**src/rtl/dot_product_ctrl_pkg.sv**
```systemverilog
// Shared widths, state encoding and timing constants for the dot-product sequencer.
package dot_product_ctrl_pkg;

  localparam int unsigned DP_ADDR_W    = 8;
  localparam int unsigned DP_LEN_W     = 9;
  localparam int unsigned DP_ACC_W     = 16;
  localparam int unsigned DP_RD_LAT    = 1;
  localparam int unsigned DRAIN_CYCLES = 2;

  localparam int unsigned STATE_W = 3;
  typedef logic [STATE_W-1:0] state_t;

  localparam logic [STATE_W-1:0] S_IDLE   = 3'd0;
  localparam logic [STATE_W-1:0] S_CLEAR  = 3'd1;
  localparam logic [STATE_W-1:0] S_ISSUE  = 3'd2;
  localparam logic [STATE_W-1:0] S_DRAIN  = 3'd3;
  localparam logic [STATE_W-1:0] S_RESULT = 3'd4;

endpackage

```
**src/rtl/dot_product_ctrl_addr_gen.sv**
```systemverilog
// Element index counter and the two base+index address adders for the operand memories.
module dp_addr_gen #(
  parameter int unsigned ADDR_W = 8,
  parameter int unsigned LEN_W  = 9
) (
  input  logic              clk,
  input  logic              reset,
  input  logic              load,
  input  logic              advance,
  input  logic [LEN_W-1:0]  len,
  input  logic [ADDR_W-1:0] base_x,
  input  logic [ADDR_W-1:0] base_w,
  output logic [ADDR_W-1:0] x_addr,
  output logic [ADDR_W-1:0] w_addr,
  output logic              last_c
);

  logic [LEN_W-1:0] idx_q;
  logic [LEN_W-1:0] idx_d;

  always_comb begin
    idx_d = idx_q;
    if (load) begin
      idx_d = '0;
    end else if (advance) begin
      idx_d = idx_q + LEN_W'(1);
    end
  end

  // Addresses track the index of the coming cycle so they appear registered alongside it.
  always_ff @(posedge clk) begin
    if (reset) begin
      idx_q  <= '0;
      x_addr <= '0;
      w_addr <= '0;
    end else if (load || advance) begin
      idx_q  <= idx_d;
      x_addr <= base_x + ADDR_W'(idx_d);
      w_addr <= base_w + ADDR_W'(idx_d);
    end
  end

  assign last_c = (idx_q == (len - LEN_W'(1)));

endmodule

```
**src/rtl/dot_product_ctrl.sv**
```systemverilog
// Dot-product sequencer: clears the MAC, streams operand reads, captures the accumulated result.
module dot_product_ctrl
  import dot_product_ctrl_pkg::*;
#(
  parameter int unsigned ADDR_W = DP_ADDR_W,
  parameter int unsigned LEN_W  = DP_LEN_W,
  parameter int unsigned ACC_W  = DP_ACC_W,
  parameter int unsigned RD_LAT = DP_RD_LAT
) (
  input  logic              clk,
  input  logic              reset,
  input  logic              start,
  input  logic [LEN_W-1:0]  len,
  input  logic [ADDR_W-1:0] base_x,
  input  logic [ADDR_W-1:0] base_w,
  output logic              busy,
  output logic              mem_rd_en,
  output logic [ADDR_W-1:0] x_addr,
  output logic [ADDR_W-1:0] w_addr,
  output logic              mac_clear,
  output logic              mac_en,
  input  logic [ACC_W-1:0]  mac_acc,
  output logic [ACC_W-1:0]  result_data,
  output logic              result_valid,
  input  logic              result_ready
);

  localparam int unsigned DRAIN_W = $clog2(DRAIN_CYCLES + 1);

  state_t              state_q;
  state_t              state_d;
  logic [LEN_W-1:0]    len_q;
  logic [ADDR_W-1:0]   base_x_q;
  logic [ADDR_W-1:0]   base_w_q;
  logic [DRAIN_W-1:0]  drain_cnt_q;
  logic [RD_LAT-1:0]   rd_pipe_q;
  logic                last_c;
  logic                load_c;
  logic                advance_c;
  logic                drain_done_c;

  assign load_c       = (state_q == S_CLEAR);
  assign advance_c    = (state_q == S_ISSUE);
  assign drain_done_c = (drain_cnt_q == DRAIN_W'(DRAIN_CYCLES - 1));
  assign busy         = (state_q != S_IDLE);

  always_comb begin
    state_d = state_q;
    case (state_q)
      S_IDLE:   if (start) state_d = S_CLEAR;
      S_CLEAR:  state_d = (len_q != '0) ? S_ISSUE : S_DRAIN;
      S_ISSUE:  if (last_c) state_d = S_DRAIN;
      S_DRAIN:  if (drain_done_c) state_d = S_RESULT;
      S_RESULT: if (result_ready) state_d = S_IDLE;
      default:  state_d = S_IDLE;
    endcase
  end

  always_ff @(posedge clk) begin
    if (reset) begin
      state_q <= S_IDLE;
    end else begin
      state_q <= state_d;
    end
  end

  always_ff @(posedge clk) begin
    if (reset) begin
      len_q    <= '0;
      base_x_q <= '0;
      base_w_q <= '0;
    end else if (state_q == S_IDLE && start) begin
      len_q    <= len;
      base_x_q <= base_x;
      base_w_q <= base_w;
    end
  end

  // Strobes are decoded from the next state so they line up with the state they belong to.
  always_ff @(posedge clk) begin
    if (reset) begin
      mac_clear   <= 1'b0;
      mem_rd_en   <= 1'b0;
      drain_cnt_q <= '0;
    end else begin
      mac_clear   <= (state_d == S_CLEAR);
      mem_rd_en   <= (state_d == S_ISSUE);
      drain_cnt_q <= (state_q == S_DRAIN) ? drain_cnt_q + DRAIN_W'(1) : '0;
    end
  end

  if (RD_LAT == 1) begin : g_lat1
    always_ff @(posedge clk) begin
      if (reset) begin
        rd_pipe_q <= '0;
      end else begin
        rd_pipe_q[0] <= mem_rd_en;
      end
    end
  end else begin : g_latn
    always_ff @(posedge clk) begin
      if (reset) begin
        rd_pipe_q <= '0;
      end else begin
        rd_pipe_q <= {rd_pipe_q[RD_LAT-2:0], mem_rd_en};
      end
    end
  end

  assign mac_en = rd_pipe_q[RD_LAT-1];

  always_ff @(posedge clk) begin
    if (reset) begin
      result_data  <= '0;
      result_valid <= 1'b0;
    end else if (state_q == S_DRAIN && drain_done_c) begin
      result_data  <= mac_acc;
      result_valid <= 1'b1;
    end else if (state_q == S_RESULT && result_ready) begin
      result_valid <= 1'b0;
    end
  end

  dp_addr_gen #(
    .ADDR_W (ADDR_W),
    .LEN_W  (LEN_W)
  ) u_addr_gen (
    .clk     (clk),
    .reset   (reset),
    .load    (load_c),
    .advance (advance_c),
    .len     (len_q),
    .base_x  (base_x_q),
    .base_w  (base_w_q),
    .x_addr  (x_addr),
    .w_addr  (w_addr),
    .last_c  (last_c)
  );

endmodule

```
**config.mk**
```make
export PLATFORM = asap7
export DESIGN_NAME = dot_product_ctrl
export DESIGN_NICKNAME = d
export VERILOG_FILES = /design/src/rtl/dot_product_ctrl_pkg.sv /design/src/rtl/dot_product_ctrl_addr_gen.sv /design/src/rtl/dot_product_ctrl.sv
export SDC_FILE = /design/constraint.sdc
export NUM_CORES = 1
export LEC_CHECK = 0
export BUFFER_PORTS_ARGS = -buffer_cell BUFx2_ASAP7_75t_R
export CORE_MARGIN = 2.5
export CORE_UTILIZATION = 41
export CORNER = BC
export DETAILED_ROUTE_END_ITERATION = 10
export SKIP_LAST_GASP = 1
export SYNTH_ARGS = -nofsm -noshare
export SYNTH_HDL_FRONTEND = slang
export SYNTH_SLANG_ARGS = --single-unit
```
**constraint.sdc**
```tcl
# times in ps, capacitances in fF
create_clock -name clk -period 500 [get_ports clk]
set_input_delay 100 -clock clk [delete_from_list [all_inputs] [get_ports clk]]
set_output_delay 100 -clock clk [all_outputs]
set_load 2 [all_outputs]
```
==> results.py, run 1 <==
metrics = {
    "detailed_routing": {
        "via_count": 4177,
        "totalWireLength_mm": 1.30,
        "drt_drc_violations_left": 0,
        "initial_drt_pass_iterations": 4,
        "detailedRoute.firstIterationViolations": 90,
        "route.detailed.vias_per_inst": 6.74,
        "routed_wire_length_per_instance_um": 2.10,
        "drtAntennaViolNets": 0,
    },
    "global_routing": {
        "grt_pass1_vias": 3917,
        "maximum_number_of_pins_on_one_net_before_global_route_repair": 52,
        "globalRoute.totalOverflow": 0,
        "gr-usage-all-layers": 0.0525,
        "grt_pass1_wl_mm": 2.01,
    },
    "synthesis": {
        "netlist-cell-type-count": 45,
        "share_of_async_settable_or_async_resettable_flops_after_synthesis": 0,
        "synth_ff_type": "DFFHQNx1",
        "yosys_warnings": 1,
        "synth_top_cells_by_area": "DFFHQNx1 (35%), OA211x2 (9.5%), NAND2x1 (7.7%), XNOR2x2 (4.4%), OA31x2 (4.2%)",
        "synth_fp_nets": 511,
        "synth_cells": 462,
        "yosysTopAreaCellShare": 0.349,
        "syn_avg_cell_area_um2": 0.136,
        "synth_seq_cells": 75,
        "post_synthesis_cell_area_um2": 62.6,
        "synth_sequential_area_ratio": 0.349,
        "synth_top_cell_by_area": "DFFHQNx1",
    },
    "critical_path": {
        "ff2ff_path_depth": 13,
        "timing.critical_path.slowest_stage_cell": "DFFHQNx1",
        "crit_path_end_kind": "flop",
        "crit_path_cell_trace": "NAND2x1, NOR2x1, INVx1, AO221x1, OR2x2, FAx1, FAx1, OR2x2, OA31x2, AO31x2, OA31x2, OR3x1, AND3x2",
        "timing.critical_path.required_ps": 541,
        "critical_path.reg2reg.endpoint": "u_addr_gen.x_addr[7]$_SDFFE_PP0P_",
        "regToRegSetupSlack_ps": 98,
        "cp_data_arrival_time_ps": 444,
        "setup.worst_path.class": "flop to flop",
        "worst_path_largest_cell_delay_ps": 69,
        "worstReg2RegStart": "state_q[2]$_SDFF_PP0_",
        "worstSetupStartpointType": "flop",
        "critPathMaxFanout": 12,
    },
    "placed_design": {
        "hpwl_after_detailed_placement_mm": 1.00,
        "gp_congestion": 0.534,
        "placement.cell_area_um2": 68.8,
        "io_port_bufs": 81,
    },
    "floorplan": {
        "start_util": 0.419,
        "total_die_area_um2": 301,
        "die_height_um": 17.4,
        "dieWidth_um": 17.4,
        "core_region_area_um2": 150,
        "num_io_pins": 82,
        "row_count": 45,
    },
    "sta": {
        "timing.final.crit_share": 0.804,
        "minimum_clock_period_ps": 402,
        "fmax_ghz": 2.49,
        "timing_hold_violations_final": 0,
        "final_count_of_pins_violating_max_slew": 0,
        "finalSetupViolCount": 0,
        "worst_slew_pin_slew_ps": 206,
        "fin_skew_ps": 3.47,
        "grt_setup_unrepaired": "no",
        "final.setup.tns_ps": 0,
        "max-slew-margin-rel": 0.356,
    },
    "clock_tree": {
        "htreeDepth": 3,
        "tritoncts.num_buffers": 9,
        "cts-resized-gates": 0,
        "clock_tree.buffer_depth": 2,
        "tritoncts_clock_tree": "done",
        "worst_skew_pair_later_pin_latency_ps": 49,
        "clock_tree.root_cell": "BUFx4",
        "postCtsSetupRepairBufs": 0,
        "post_cts_hold_buffers": 0,
        "clk_transition_reported_paths_ps": 18,
        "cts_sinks": 75,
    },
    "pwr": {
        "clock_power_share": 0.334,
        "max_vdd_drop_v": 0.00197,
        "cellLeakagePower_uw": 0.0446,
        "sequential_cell_fraction_of_total_power": 0.447,
        "power-per-cell-area_nw_per_um2": 8410,
        "internal_power_uw": 438,
        "switching_share": 0.267,
        "combinationalPowerShare": 0.219,
        "p_sw_uw": 160,
    },
    "final_layout": {
        "syn_to_final_growth_pct": 13.5,
        "final_common_cell": "BUFx2",
        "antenna_cells_inserted": 0,
        "multiInputGateArea_um2": 35.7,
        "layout.nets": 574,
        "finalInstanceArea_um2": 71.1,
        "layout-drive-gt1-share": 0.451,
        "register_area_um2": 21.9,
        "final_cell_mix": "BUFx2 (82), DFFHQNx1 (75), INVx1 (55), NAND2x1 (55), OA211x2 (51)",
        "fill_cells": 771,
        "final_util": 0.475,
    },
    "flow_run": {
        "timing.max_cap.violations": 0,
    },
    "worst_hold_path": {
        "worst_hold_path.num_cells": 1,
        "worst_hold_startpoint": "mem_rd_en$_SDFF_PP0_",
        "min_path_type": "flop to flop",
        "timing.hold.worst_endpoint": "mac_en$_SDFF_PP0_",
    },
    "run_status": {
        "outcome": "complete, no violations",
    },
}
registers in the layout (all words and copies together), names as in the netlist, 2 cells and up:
name	cells
u_addr_gen.x_addr	8
base_x_q	8
u_addr_gen.idx_q	9
base_w_q	8
result_data	16
state_q	3
len_q	9
drain_cnt_q	2
u_addr_gen.w_addr	8
stage by stage:
stage	hold WS [ps]	std cells	power (uW)	setup WS, ps
2_1_floorplan	36.1	462	384	128
3_3_place_gp	37.5	604	407	105
3_5_place_dp	37.4	604	407	97.0
4_1_cts	38.0	620	602	99.1
5_1_grt	38.6	620	616	81.8
6_report	37.5	620	598	97.9
synth_stat cells, types with 2 or more instances:
library cell	instances
AND3x2	2
AO211x2	2
NAND3x1	2
XNOR2x2	17
OR2x2	11
AOI211x1	4
AO31x2	7
BUFx2	21
BUFx6f	2
AOI21x1	5
AOI221x1	2
AND3x1	11
AND2x2	11
AO32x1	2
AND5x1	2
FAx1	4
AO221x2	2
XOR2x2	7
MAJx2	2
AO21x1	15
XNOR2x1	5
OA211x2	51
NAND2x1	55
OA21x2	8
OA31x2	12
OR3x1	16
NOR2x1	19
BUFx3	7
OR4x1	9
AND4x1	4
AO22x1	3
INVx1	55
DFFHQNx1	75
final cells by class:
type                            instances  share of cell area
Multi-Input combinational cell        300               0.502
Tap cell                               90              0.0369
Sequential cell                        75               0.308
Timing Repair Buffer                   83              0.0855
Clock buffer                           15              0.0316
Clock inverter                          1             0.00103
Inverter                               56              0.0349
routing by layer:
layer	part of all wire	routed length [um]	vias to the layer above	GRT usage
M7	0	0	-	0
M6	0	0	0	0
M5	0.062	80	0	0.0241
M4	0.072	93	64	0.0242
M3	0.46	600	163	0.101
M2	0.40	525	2247	0.108
M1	-	-	1703	-
critical path, delay by kind of cell, from the launching register on:
kind	cells	cell delay (ps)
flops	1	69
fa+ha+maj	2	60
compound gates	4	97
buf+inv	1	13
simple gates	6	151
power groups by stage:
stage | Sequential (uW) | Combinational, uW | Clock [uW]
2_1_floorplan | 270 | 113 | 0
3_3_place_gp | 276 | 131 | 0
3_5_place_dp | 276 | 132 | 0
4_1_cts | 267 | 132 | 203
5_1_grt | 268 | 138 | 210
6_report | 267 | 131 | 200
how the worst max path moves through the flow:
stage / to / slack (ps) / from
6_report: u_addr_gen.x_addr[7]$_SDFFE_PP0P_ / 98 / state_q[2]$_SDFF_PP0_
5_1_grt: u_addr_gen.x_addr[7]$_SDFFE_PP0P_ / 82 / state_q[2]$_SDFF_PP0_
4_1_cts: u_addr_gen.x_addr[7]$_SDFFE_PP0P_ / 99 / state_q[2]$_SDFF_PP0_
3_3_place_gp: u_addr_gen.x_addr[7]$_SDFFE_PP0P_ / 105 / state_q[2]$_SDFF_PP0_
3_5_place_dp: u_addr_gen.x_addr[7]$_SDFFE_PP0P_ / 97 / state_q[2]$_SDFF_PP0_
2_1_floorplan: u_addr_gen.w_addr[7]$_SDFFE_PP0P_ / 128 / state_q[2]$_SDFF_PP0_
kinds of logic after synthesis:
family | count (synthesis) | synth area share
xor+xnor | 29 | 0.0754
flops | 75 | 0.349
simple gates | 148 | 0.222
fa+ha+maj | 6 | 0.0172
compound gates | 117 | 0.255
buf+inv | 87 | 0.0803
Note: power is estimated with default switching activity, not from simulation.
==> run 2, diff against run 1 <==
==> constraint.sdc (replaced) <==
# times in ps, capacitances in fF
create_clock -name clk -period 385 [get_ports clk]
set_input_delay 77 -clock clk [delete_from_list [all_inputs] [get_ports clk]]
set_output_delay 77 -clock clk [all_outputs]
set_load 2 [all_outputs]
==> results.py, run 2 (synthesis gave the netlist of run 1 again) <==
metrics = {
    "run_status": {
        "outcome": "complete, no violations",
    },
    "floorplan": {
        "num_io_pins": 82,
        "die_height_um": 17.4,
        "dieWidth_um": 17.4,
        "row_count": 45,
        "start_util": 0.419,
        "core_region_area_um2": 150,
        "total_die_area_um2": 301,
    },
    "critical_path": {
        "crit_path_cell_trace": "NAND2x1, NOR2x1, INVx1, AO221x1, OR2x2, FAx1, FAx1, OR2x2, OA31x2, AO31x2, OA31x2, OR3x1, AND3x2",
        "critPathMaxFanout": 9,
        "worstSetupStartpointType": "flop",
        "cp.buffers_inverters": 1,
        "cp_data_arrival_time_ps": 400,
        "timing.critical_path.max_delay_family": "simple AND/OR/NAND/NOR gates",
        "worst_path_largest_cell_delay_ps": 62,
        "timing.critical_path.required_ps": 425,
        "crit_path_end_kind": "flop",
        "timing.critical_path.slowest_stage_cell": "DFFHQNx1",
        "setup.worst_path.class": "flop to flop",
    },
    "clock_tree": {
        "htreeDepth": 3,
        "post_cts_hold_buffers": 0,
        "cts_sinks": 75,
        "clock_tree.buffer_depth": 2,
        "tritoncts.num_buffers": 9,
        "tritoncts_clock_tree": "done",
        "clk_transition_reported_paths_ps": 18,
        "worst_skew_pair_later_pin_latency_ps": 48,
        "clock_tree.root_cell": "BUFx4",
        "cts-resized-gates": 0,
        "postCtsSetupRepairBufs": 0,
    },
    "pwr": {
        "cellLeakagePower_uw": 0.0452,
        "power-per-cell-area_nw_per_um2": 10800,
        "max_vdd_drop_v": 0.00313,
    },
    "sta": {
        "finalSetupViolCount": 0,
        "worst_slew_pin_slew_ps": 207,
        "fin_skew_ps": 3.22,
        "final_count_of_pins_violating_max_slew": 0,
        "minimum_clock_period_ps": 360,
        "timing_hold_violations_final": 0,
        "final.setup.tns_ps": 0,
        "timing.final.crit_share": 0.934,
        "max-slew-margin-rel": 0.353,
        "grt_setup_unrepaired": "no",
        "fmax_ghz": 2.78,
    },
    "final_layout": {
        "final_cell_mix": "BUFx2 (81), DFFHQNx1 (75), INVx1 (55), NAND2x1 (55), OA211x2 (51)",
        "finalInstanceArea_um2": 71.5,
        "largest-register": "result_data",
        "layout-drive-gt1-share": 0.457,
        "final_common_cell": "BUFx2",
        "layout.nets": 580,
        "reg.largest.list": "result_data (16), len_q (9), u_addr_gen.idx_q (9)",
        "antenna_cells_inserted": 0,
        "final_cell_count_no_fill": 626,
        "syn_to_final_growth_pct": 14.2,
        "largest_register_ffs": 16,
        "final_util": 0.478,
    },
    "worst_hold_path": {
        "min_path_type": "flop to flop",
    },
    "detailed_routing": {
        "routed_wire_length_per_instance_um": 2.07,
        "drt_drc_violations_left": 0,
        "via_count": 4174,
        "detailedRoute.firstIterationViolations": 68,
        "totalWireLength_mm": 1.30,
        "route.detailed.vias_per_inst": 6.67,
        "initial_drt_pass_iterations": 3,
        "drtAntennaViolNets": 0,
    },
    "global_routing": {
        "grt_pass1_wl_mm": 2.04,
        "maximum_number_of_pins_on_one_net_before_global_route_repair": 52,
        "globalRoute.totalOverflow": 0,
        "grt_pass1_vias": 3928,
        "gr-usage-all-layers": 0.0528,
    },
    "flow_run": {
        "timing.max_cap.violations": 0,
    },
    "placed_design": {
        "gp_congestion": 0.544,
        "hpwl_after_detailed_placement_mm": 1.01,
        "placement.cell_area_um2": 69.3,
        "post-place-cells": 610,
        "io_port_bufs": 81,
    },
}
-- run 2: path summary, 6_finish.rpt --
kind | from | slack [ps] | endpoint | cells after the start
worst max-delay path | state_q[0]$_SDFF_PP0_ | 25 | u_addr_gen.x_addr[7]$_SDFFE_PP0P_ | 13
worst min-delay path | mem_rd_en$_SDFF_PP0_ | 37 | mac_en$_SDFF_PP0_ | 1
worst max register to register | state_q[0]$_SDFF_PP0_ | 25 | u_addr_gen.x_addr[7]$_SDFFE_PP0P_ | 13
worst min register to register | mem_rd_en$_SDFF_PP0_ | 37 | mac_en$_SDFF_PP0_ | 1
-- run 2: metrics by stage --
| step | hold slack [ps] | worst slack (ps) | total power [uW] |
|---|---|---|---|
| floorplan | 36.1 | 13.3 | 498 |
| global placement | 37.8 | 27.7 | 530 |
| detailed placement | 37.5 | 22.8 | 531 |
| CTS | 37.9 | 24.0 | 776 |
| global route | 39.1 | 7.42 | 794 |
| finish | 37.4 | 25.3 | 771 |
-- run 2: layer usage --
| metal | global-route usage | wire length (um) | vias to the layer above |
|---|---|---|---|
| M7 | 0 | 0 | - |
| M6 | 0 | 0 | 0 |
| M5 | 0.0248 | 85 | 0 |
| M4 | 0.0233 | 97 | 66 |
| M3 | 0.0990 | 593 | 169 |
| M2 | 0.112 | 521 | 2228 |
| M1 | - | - | 1711 |
-- run 2: area by class of cell --
type | instances | area (um^2)
multi-input cells | 300 | 35.7
flip-flops and latches | 75 | 21.9
repair buffers | 89 | 6.60
inverters | 56 | 2.48
well taps | 90 | 2.62
clock inverters | 1 | 0.0729
fillers | 777 | 78.0
clock buffers | 15 | 2.17
-- run 2: where the power goes --
group,internal [uW],switching [uW],leakage (uW)
registers,324,21.1,0.0122
clock network,145,107,0.00191
logic,92.5,80.6,0.0311
total,562,209,0.0452
==> run 3, diff against run 2 <==
--- a/config.mk
+++ b/config.mk
@@ -7,9 +7,10 @@
 export LEC_CHECK = 0
 export BUFFER_PORTS_ARGS = -buffer_cell BUFx2_ASAP7_75t_R
 export CORE_MARGIN = 2.5
-export CORE_UTILIZATION = 41
+export CORE_UTILIZATION = 52
 export CORNER = BC
 export DETAILED_ROUTE_END_ITERATION = 10
+export PLACE_DENSITY = 0.79
 export SKIP_LAST_GASP = 1
 export SYNTH_ARGS = -nofsm -noshare
 export SYNTH_HDL_FRONTEND = slang
==> constraint.sdc (replaced) <==
# times in ps, capacitances in fF
create_clock -name clk -period 290 [get_ports clk]
set_input_delay 58 -clock clk [delete_from_list [all_inputs] [get_ports clk]]
set_output_delay 58 -clock clk [all_outputs]
set_load 2 [all_outputs]
==> results.py, run 3 (synthesis gave the netlist of run 1 again) <==
metrics = {
    "run_status": {
        "outcome": "finished with violations",
        "violations": "negative setup slack",
    },
    "global_routing": {
        "grt_pass1_wl_mm": 2.10,
        "grt_use_m2": 0.121,
        "grtUsagem3": 0.123,
        "gr-usage-all-layers": 0.0613,
        "grt.m4_usage": 0.0260,
        "maximum_number_of_pins_on_one_net_before_global_route_repair": 33,
        "grt_pass1_vias": 4301,
        "globalRoute.busiestLayer": "M3",
        "globalRoute.totalOverflow": 0,
    },
    "floorplan": {
        "core_region_area_um2": 115,
        "die_height_um": 16.0,
        "dieWidth_um": 16.0,
        "start_util": 0.545,
        "total_die_area_um2": 255,
        "num_io_pins": 82,
        "row_count": 39,
    },
    "detailed_routing": {
        "initial_drt_pass_iterations": 4,
        "detailedRoute.firstIterationViolations": 120,
        "routed_wire_length_per_instance_um": 2.03,
        "route.detailed.vias_per_inst": 6.77,
        "drtAntennaViolNets": 0,
        "drt_drc_violations_left": 0,
        "totalWireLength_mm": 1.31,
        "via_count": 4367,
    },
    "sta": {
        "fin_skew_ps": 3.13,
        "max-slew-margin-rel": 0.722,
        "final.setup.tns_ps": -74.7,
        "worst_slew_pin_slew_ps": 88.9,
        "final_count_of_pins_violating_max_slew": 0,
        "fmax_ghz": 3.25,
        "setup_ws_ps": -17.3,
        "grt_setup_unrepaired": "yes",
        "minimum_clock_period_ps": 307,
        "timing_hold_violations_final": 0,
        "finalSetupViolCount": 6,
        "timing.final.crit_share": 1.06,
    },
    "critical_path": {
        "crit_path_end_kind": "flop",
        "critPathMaxFanout": 4,
        "timing.critical_path.required_ps": 331,
        "setup.worst_path.class": "flop to flop",
        "ff2ff_path_depth": 13,
        "worstSetupStartpointType": "flop",
        "worstReg2RegStart": "state_q[0]$_SDFF_PP0_",
        "timing.critical_path.from": "state_q[0]$_SDFF_PP0_",
        "cp_data_arrival_time_ps": 349,
    },
    "final_layout": {
        "final_util": 0.650,
        "layout.nets": 611,
        "final_cell_mix": "BUFx2 (81), DFFHQNx1 (73), INVx1 (55), NAND2x1 (55), OA211x2 (51)",
        "final_cell_count_no_fill": 645,
        "syn_to_final_growth_pct": 19.2,
        "antenna_cells_inserted": 0,
        "largest-register": "result_data",
        "layout-drive-gt1-share": 0.497,
        "largest_register_ffs": 16,
        "fill_cells": 612,
        "final_common_cell": "BUFx2",
        "reg.largest.list": "result_data (16), len_q (9), u_addr_gen.idx_q (9)",
    },
    "clock_tree": {
        "htreeDepth": 3,
        "tritoncts_clock_tree": "done",
        "cts_sinks": 75,
        "clock_tree.root_cell": "BUFx4",
        "worst_skew_pair_later_pin_latency_ps": 48,
        "clock_tree.buffer_depth": 2,
        "tritoncts.num_buffers": 9,
        "clk_transition_reported_paths_ps": 21,
    },
    "worst_hold_path": {
        "worst_hold_startpoint": "mac_acc[7]",
        "worst_hold_path.num_cells": 2,
        "min_path_type": "input pin to flop",
    },
    "flow_run": {
        "timing.max_cap.violations": 0,
    },
    "placed_design": {
        "dp_slack_ps": -34.2,
        "post-place-cells": 623,
        "gp_congestion": 0.544,
        "io_port_bufs": 81,
        "hpwl_after_detailed_placement_mm": 1.05,
    },
    "pwr": {
        "cellLeakagePower_uw": 0.0499,
        "power-per-cell-area_nw_per_um2": 14500,
        "max_vdd_drop_v": 0.00844,
    },
}
==> run 3: path summary, 6_finish.rpt <==
check | endpoint | slack (ps)
worst max-delay path | u_addr_gen.x_addr[7]$_SDFFE_PP0P_ | -17
worst min-delay path | result_data[7]$_SDFFE_PP0P_ | 27
worst max register to register | u_addr_gen.x_addr[7]$_SDFFE_PP0P_ | -17
worst min register to register | mac_en$_SDFF_PP0_ | 35
==> run 3: worst max-delay path, cell delays in order (launching register included) <==
cell and delay, ps:
DFFHQNx2 48, BUFx6f 17, INVx6 5, AND3x4 20
AO221x2 28, OR2x2 19, FAx1 27, FAx1 23
BUFx3 20, OR4x1 24, AO31x2 18, OA31x2 19
NAND3x1 9, AND3x2 22
==> run 3: through the flow <==
stage | cell area, um^2 | total power (uW) | hold WS (ps)
2_1_floorplan | 63.0 | 665 | 36.1
3_3_place_gp | 71.4 | 711 | 37.3
3_5_place_dp | 71.4 | 713 | 37.5
4_1_cts | 74.7 | 1090 | 26.4
5_1_grt | 74.7 | 1110 | 24.7
6_report | 74.7 | 1080 | 27.3
==> run 3: repair_timing <==
action                     in CTS  in global routing
setup buffers                   6                  0
setup endpoints to repair      10                 10
hold buffers                    0                  0
resized for setup               2                  0
pin swaps                       5                  4
==> run 3: layout make-up <==
type | count | area (um^2) | share of cell area
flip-flops and latches | 75 | 21.9 | 0.293
repair buffers | 120 | 9.43 | 0.126
multi-input cells | 300 | 35.9 | 0.481
inverters | 56 | 2.52 | 0.0338
clock buffers | 12 | 2.23 | 0.0299
well taps | 78 | 2.27 | 0.0305
clock inverters | 4 | 0.379 | 0.00508
==> run 3: report_power, final <==
part	switching, uW	total (uW)	internal (uW)
Clock	160	381	221
Sequential	26.8	457	430
Combinational	113	245	132
==> run 3: routing by layer <==
metal | share of wire | vias to the layer above | wire (um)
M1 | - | 1773 | -
M2 | 0.36 | 2308 | 472
M3 | 0.48 | 222 | 634
M4 | 0.092 | 62 | 120
M5 | 0.064 | 2 | 84
M6 | 0 | 0 | 0
M7 | 0 | - | 0
